<file path="src/rtl/idli_pkg.sv">
// idli_pkg: shared types, fetch FSM states and SQI setup constants
package idli_pkg;
  typedef logic [1:0] ctr_t;
  typedef logic [15:0] data_t;
  typedef logic [3:0] slice_t;
  typedef enum logic [2:0] {IDLE, CMD, ADDR, DUMMY, DATA} fe_state_t;
  localparam logic [7:0] SQI_CMD_READ_DEF = 8'h03;
  localparam int FE_CMD_LEN = 2;
  localparam int FE_ADDR_LEN = 6;
  localparam int FE_DUMMY_LEN = 2;
  function automatic logic [2:0] fe_last_idx(fe_state_t s);
    return s == CMD ? 3'(FE_CMD_LEN - 1) : s == ADDR ? 3'(FE_ADDR_LEN - 1) : 3'(FE_DUMMY_LEN - 1);
  endfunction
  function automatic fe_state_t fe_next(fe_state_t s);
    return s == CMD ? ADDR : s == ADDR ? DUMMY : DATA;
  endfunction
endpackage

</file>
<file path="src/rtl/idli_fetch_m.sv">
// idli_fetch_m: SQI instruction fetch front end and owner of the 2-bit sync counter
// Ports: i_fe_gck/i_fe_rst clock and async reset; o_fe_ctr sync counter;
// o_fe_enc/o_fe_enc_vld/o_fe_pc instruction presented per group;
// i_fe_stall/i_fe_redirect/i_fe_redirect_pc group controls sampled at ctr==3;
// o_fe_sqi_* and i_fe_sqi_sio the nibble-wide serial RAM pins.
module idli_fetch_m
  import idli_pkg::*;
#(
  parameter logic [15:0] RESET_PC = 16'h0000,
  parameter logic [7:0] SQI_CMD_READ = SQI_CMD_READ_DEF
) (
  input  logic        i_fe_gck,
  input  logic        i_fe_rst,
  output ctr_t        o_fe_ctr,
  output data_t       o_fe_enc,
  output logic        o_fe_enc_vld,
  output logic [15:0] o_fe_pc,
  input  logic        i_fe_stall,
  input  logic        i_fe_redirect,
  input  logic [15:0] i_fe_redirect_pc,
  output logic        o_fe_sqi_cs_n,
  output logic        o_fe_sqi_sck_en,
  output slice_t      o_fe_sqi_sio,
  output logic        o_fe_sqi_sio_oe,
  input  slice_t      i_fe_sqi_sio
);
  fe_state_t state, state_n;
  logic [2:0] idx, idx_n;
  logic [15:0] fetch_pc, fetch_pc_n;
  logic [11:0] shreg;
  logic grp_end, redir, word_ok, sck_en_n;
  logic [23:0] byte_addr, addr_sh;
  slice_t sio_n;
  // Outputs are computed from next-state values so the registered pins line up with the state they belong to.
  always_comb begin
    grp_end = o_fe_ctr == 2'd3;
    redir = grp_end && i_fe_redirect;
    // A DATA group that was clocked captured all four nibbles, since DATA always starts at ctr==0.
    word_ok = grp_end && state == DATA && o_fe_sqi_sck_en;
    fetch_pc_n = redir ? i_fe_redirect_pc : word_ok ? fetch_pc + 16'd1 : fetch_pc;
    // Leaving IDLE after ctr==1 puts CMD on ctr==2, so the 10 setup nibbles end on a group boundary.
    state_n = redir ? IDLE : state == IDLE ? (o_fe_ctr == 2'd1 ? CMD : IDLE) : state == DATA ? DATA :
              idx == fe_last_idx(state) ? fe_next(state) : state;
    idx_n = (state_n != state || state_n == IDLE || state_n == DATA) ? 3'd0 : idx + 3'd1;
    byte_addr = {7'b0, fetch_pc_n, 1'b0};
    addr_sh = byte_addr >> {3'd5 - idx_n, 2'b00};
    sio_n = state_n == CMD ? (idx_n == 3'd0 ? SQI_CMD_READ[7:4] : SQI_CMD_READ[3:0]) :
            state_n == ADDR ? addr_sh[3:0] : '0;
    // Stall gates the memory clock for a whole DATA group; stall outside DATA is ignored.
    sck_en_n = state_n != IDLE && (state != DATA || (grp_end ? !i_fe_stall : o_fe_sqi_sck_en));
  end
  always_ff @(posedge i_fe_gck or posedge i_fe_rst)
    if (i_fe_rst) begin
      o_fe_ctr <= '0;
      state <= IDLE;
      idx <= '0;
      fetch_pc <= RESET_PC;
      shreg <= '0;
      o_fe_enc <= '0;
      o_fe_enc_vld <= 1'b0;
      o_fe_pc <= RESET_PC;
      o_fe_sqi_cs_n <= 1'b1;
      o_fe_sqi_sck_en <= 1'b0;
      o_fe_sqi_sio <= '0;
      o_fe_sqi_sio_oe <= 1'b0;
    end else begin
      o_fe_ctr <= o_fe_ctr + 2'd1;
      state <= state_n;
      idx <= idx_n;
      fetch_pc <= fetch_pc_n;
      o_fe_sqi_cs_n <= state_n == IDLE;
      o_fe_sqi_sck_en <= sck_en_n;
      o_fe_sqi_sio <= sio_n;
      o_fe_sqi_sio_oe <= state_n == CMD || state_n == ADDR;
      if (state == DATA && o_fe_sqi_sck_en) shreg <= {shreg[7:0], i_fe_sqi_sio};
      if (grp_end) begin
        o_fe_enc_vld <= word_ok && !redir;
        if (word_ok && !redir) begin
          o_fe_enc <= {shreg, i_fe_sqi_sio};
          o_fe_pc <= fetch_pc;
        end
      end
    end
endmodule

</file>
<file path="config.mk">
export PLATFORM = ihp-sg13g2
export DESIGN_NAME = idli_fetch_m
export DESIGN_NICKNAME = d
export VERILOG_FILES = /design/src/rtl/idli_pkg.sv /design/src/rtl/idli_fetch_m.sv
export SDC_FILE = /design/constraint.sdc
export NUM_CORES = 1
export LEC_CHECK = 0
export BUFFER_PORTS_ARGS = -buffer_cell sg13g2_buf_2
export CELL_PAD_IN_SITES_DETAIL_PLACEMENT = 1
export CELL_PAD_IN_SITES_GLOBAL_PLACEMENT = 2
export CORE_ASPECT_RATIO = 1.2
export CORE_MARGIN = 20
export CORE_UTILIZATION = 35
export CTS_CLUSTER_DIAMETER = 50
export DETAILED_ROUTE_END_ITERATION = 12
export PLACE_DENSITY_LB_ADDON = 0.15
export SETUP_SLACK_MARGIN = 0.05
export SYNTH_ARGS = -nofsm -noshare
export SYNTH_HDL_FRONTEND = slang
export SYNTH_SLANG_ARGS = --single-unit
</file>
<file path="constraint.sdc">
create_clock -name i_fe_gck -period 1.9 [get_ports i_fe_gck]
set_input_delay 0.285 -clock i_fe_gck [delete_from_list [all_inputs] [get_ports i_fe_gck]]
set_output_delay 0.285 -clock i_fe_gck [all_outputs]
set_load 0.1 [all_outputs]
</file>
# After elaboration in Yosys (flattened, before gate mapping)
# Index checks and enable logic that the tools add are counted.
# Widths: inputs -> output; s select.
# word_totals
register_bits	76
# op_classes
n_addsub	4
eq_ne	11
shifts	1
n_mux	16
n_reduce_logical	17
# op_table
operator	n
$mux 16	2
$mux 3	9
$shr 17x5->4	1
$add 16x1->16 const B	1
$logic_not 3->1	3
$mux 4	2
$eq 3x1->1 const B	2
$eq 3x2->1 const B	2
$eq 3x3->1 const B	2
$logic_and 1x1->1	6
$logic_or 1x1->1	4
$add 3x1->3 const B	1
$eq 3x3->1	1
$ne 3x3->1	1
$ne 3x3->1 const B	1
$reduce_bool 3->1	1
$sub 3x3->3 const A	1
$add 2x1->2 const B	1
$eq 2x1->1 const B	1
$eq 2x2->1 const B	1
$logic_not 1->1	2
$mux 1	2
$mux 2	1
$reduce_and 2->1	1

# Logic depth before layout (Yosys ltp)
# depth
depth_word	16
mapped_depth	9
ltp_nobuf	7

# Least setup slack after synthesis
# OpenSTA, ideal clock, no wires.
# synth_path
kind	flip-flop to flip-flop
start	register o_fe_ctr[0]
end	register o_fe_sqi_sio[3]
setup_ns	0.125
t_arrival_ns	1.516
required_time_ns	1.775
path_slack_ns	0.260
stages_incl_launch_ff	8
path_buffers	1
path_cell_list	dfrbpq_1 -> nand2_1 -> or4_1 -> buf_4 -> nor2_2 -> mux2_1 -> o21ai_1 -> nor4_2
# synth_via
elab_chain_cells	12
elab_cells_between_ends	22
classes_between	add/sub (1); eq/ne (6); shift (1); mux (8); reduce/logical (6)
# synth_rtl
item	line	rtl
start: declaration	idli_fetch_m.sv:14	output ctr_t o_fe_ctr,
start signal: assignment	idli_fetch_m.sv:67	o_fe_ctr <= o_fe_ctr + 2'd1;
$eq 2x1->1	idli_fetch_m.sv:42	state_n = redir ? IDLE : state == IDLE ? (o_fe_ctr == 2'd1 ? CMD : IDLE) : state == DATA ? DATA :
$mux 1	idli_fetch_m.sv:42	
$mux 3 (2 in series)	idli_fetch_m.sv:42	
$ne 3x3->1 or $logic_not 3->1 (tied branches)	idli_fetch_m.sv:44	idx_n = (state_n != state || state_n == IDLE || state_n == DATA) ? 3'd0 : idx + 3'd1;
$logic_or 1x1->1 (2 in series)	idli_fetch_m.sv:44	
$mux 3	idli_fetch_m.sv:44	
$sub 3x3->3	idli_fetch_m.sv:46	addr_sh = byte_addr >> {3'd5 - idx_n, 2'b00};
$shr 17x5->4	idli_fetch_m.sv:46	
$mux 4	idli_fetch_m.sv:48	state_n == ADDR ? addr_sh[3:0] : '0;
$mux 4 (*)	idli_fetch_m.sv:47	sio_n = state_n == CMD ? (idx_n == 3'd0 ? SQI_CMD_READ[7:4] : SQI_CMD_READ[3:0]) :
via sio_n[3]	idli_fetch_m.sv:33	slice_t sio_n;
end signal: assignment	idli_fetch_m.sv:73	o_fe_sqi_sio <= sio_n;
end: declaration	idli_fetch_m.sv:23	output slice_t o_fe_sqi_sio,
# The timed path passes the listed nets; every way through them passes the cells marked *.
# A chain may end at the register's enable or synchronous reset.

# Worst setup path after layout
# layout_path
start	register o_fe_ctr[0]
end	register o_fe_sqi_sio[2]
# Same word-level chain as after synthesis.

==> impl_metrics.csv <==
group,metric,value,unit
drt,drcViolationCount,0,
critical_path,cp-start-kind,"flip-flop",
run_status,status,"complete, but fails checks",
grt,antenna_found_initial,0,
drt,drt-metal2-wl,8180,um
placement,io_buffers,65,
clocking,post-cts-setup-buffer-count,0,
timing,min_period,1560,ps
clocking,ctsHoldBuffers,0,
drt,wl,14600,um
timing,setup_viol_count_final,0,
job,cap_violations,0,
die,fp.dieH,193,um
final_layout,multiInputGateArea,0.00281,mm2
die,design.core.area,0.0188,mm2
clocking,cts_sinks,76,
final_layout,num_antenna_cells,0,
worst_hold_path,hold_start,"i_fe_redirect_pc[2]",
critical_path,crit_type,"flip-flop to flip-flop",
timing,slew_viol_final,0,
critical_path,critPathRequiredTime,2060,ps
final_layout,syn2layout_area_growth,21.3,%
critical_path,cp_common_cell,"nand3_1",
final_layout,final-seq-area,0.00372,mm2
clocking,cts-root-buf,"buf_8",
timing,finalCritPeriodShare,82.2,%
logic_synthesis,synth_top_area_share,54.5,%
final_layout,layout_common_cells,"dfrbpq_1 (76), buf_2 (67), mux2_1 (49)",
final_layout,layout_commonest_cell,"dfrbpq_1",
logic_synthesis,synthesis.nets,373,
power,ir_drop,8.90,mV
die,tap_cells,0,
drt,ant_nets,0,
logic_synthesis,synthCells,349,
clocking,cts_buffers,17,
critical_path,cp_slowest_cell,"nand3_1",
logic_synthesis,ys_types,33,
grt,grt_max_degree,17,
clocking,clkTransAtPathRegs,30,ps
logic_synthesis,syn_avg_cell_area,19.6,um2
drt,first_pass_iters,4,
die,start_util,36.4,%
power,cellPowerDensity,863,mW/mm2
worst_hold_path,worstHoldPathType,"input port to flip-flop",
critical_path,worstSetupStartpoint,"o_fe_ctr[0]",
grt,grt_overflow,0,
timing,max_slew_margin,86.4,%
run_status,failed_checks,"fanout limit",
drt,vias_per_cell,6.28,
logic_synthesis,seq_area_frac_synth,54.5,%
logic_synthesis,yosysWarnings,1,
placement,dp.cells,435,
timing,hold_viol,0,
drt,wl_metal4,138,um
die,ios,66,
critical_path,crit_chain,"nand3_1, buf_1, buf_4, nor2_1, or3_1, nand4_1, nand3_1, o21ai_1",
placement,dp_hpwl,11500,um
logic_synthesis,yosys-top-cells-area,"dfrbpq_1 (54%), mux2_1 (13%), nand3_1 (2.9%)",
grt,grt_use_total,6.39,%
timing,fin_setup_tns,0,ps
final_layout,fillers,1245,
grt,grt_pass1_wl,22600,um
placement,routabilityCongestion,0.498,
die,rows,39,
critical_path,slowest_delay,280,ps
final_layout,drive_gt1_share,20.8,%
clocking,clock_latency,290,ps
grt,grt_pass1_vias,3150,
timing,rsz0062_at_grt,"false",
timing,clock.fmax,640,MHz
final_layout,instances_no_fill,456,
clocking,clk_path_buf_depth,2,
clocking,htree_levels,4,
timing,worst_pin_slew,341,ps
clocking,cts_tree,"done",
drt,vias,2862,
critical_path,cp_max_fo,8,
drt,route.metal3.wl,6230,um
die,die-area,0.0323,mm2
power,p_leak,671,nW
critical_path,r2r_start,"o_fe_ctr[0]",
drt,wl_per_cell,31.9,um
die,die_w,168,um
logic_synthesis,yosysTopAreaCell,"dfrbpq_1",
critical_path,cp.arrival,1730,ps
logic_synthesis,synth_ff_type,"dfrbpq_1",
clocking,post_cts_resize_count,0,
drt,initialDrtViolationCount,117,
timing,drv_fanout,1,
critical_path,end_kind,"flip-flop",
timing,fin_skew,4.64,ps
logic_synthesis,ys_ff_latch,76,
final_layout,fin_nets,478,
logic_synthesis,syn-cell-area,0.00683,mm2
==> critical path: cells and delay by family (launching register included) <==
family	cells	cell delay [ps]
AND/OR/NAND/NOR	5	740
flip-flops	1	250
AO/OA/AOI/OAI	1	70
buffers and inverters	2	370
==> cell families after synthesis <==
kind of cell	Yosys count	share of synthesized area [%]
AO/OA/AOI/OAI	39	5.60
XOR/XNOR	10	2.12
buffers and inverters	29	4.38
flip-flops	76	54.5
multiplexers	49	13.0
AND/OR/NAND/NOR	146	20.4
==> sequential cells by signal (all words and copies together), names as in the netlist <==
| name | cells |
|---|---|
| fetch_pc | 16 |
| o_fe_enc | 16 |
| o_fe_pc | 16 |
| shreg | 12 |
| o_fe_sqi_sio | 4 |
| idx | 3 |
| state | 3 |
| o_fe_ctr | 2 |
| o_fe_enc_vld | 1 |
| o_fe_sqi_cs_n | 1 |
| o_fe_sqi_sck_en | 1 |
| o_fe_sqi_sio_oe | 1 |
==> layout make-up <==
type | count | share of cell area [%]
clock buffers | 17 | 9.04
clock inverters | 4 | 0.263
inverters | 10 | 0.657
multi-input cells | 244 | 33.9
flip-flops and latches | 76 | 44.9
repair buffers | 105 | 11.2
==> stage by stage <==
step	worst slack (ps)	area (um2)	power, mW	hold WS (ps)	util [%]
after global placement	263	7520	5.38	300	40.1
after floorplan	86.0	6830	4.91	299	-
after global routing	167	8290	7.43	150	44.2
final	337	8290	7.16	157	44.2
after CTS	312	8290	7.22	151	44.2
after detailed placement	233	7520	5.41	308	40.1
==> layer usage <==
layer   part of all wire, %  vias to the layer above  global-route usage, %
Metal1                    -                     1516                      -
Metal2                   56                     1322                   16.7
Metal3                   43                       24                   9.71
Metal4                 0.95                        0                  0.101
Metal5                    0                        -                      0
==> synthesized netlist by cell type (8+ instances only) <==
cell      instances
a21oi_1          13
nand4_1           8
nor2_1           26
nand2_1          20
buf_1             9
nand3_1          22
dfrbpq_1         76
inv_1            10
o21ai_1          17
and2_1           12
mux2_1           49
==> where the power goes <==
part           internal, mW  switching [mW]
combinational         0.595            1.65
sequential             2.89           0.230
clock                  1.26           0.527
total                  4.75            2.40
==> final timing paths <==
kind / end / depth (start not counted) / slack, ps
max: o_fe_sqi_sio[2] / 8 / 340
min: fetch_pc[2] / 3 / 160
max reg2reg: o_fe_sqi_sio[2] / 8 / 340
min reg2reg: o_fe_enc_vld / 1 / 310
max in group asynchronous: o_fe_enc[2] / 4 / 1040
min in group asynchronous: o_fe_pc[11] / 2 / 350
No activity file was read; power rests on OpenSTA's default activity.
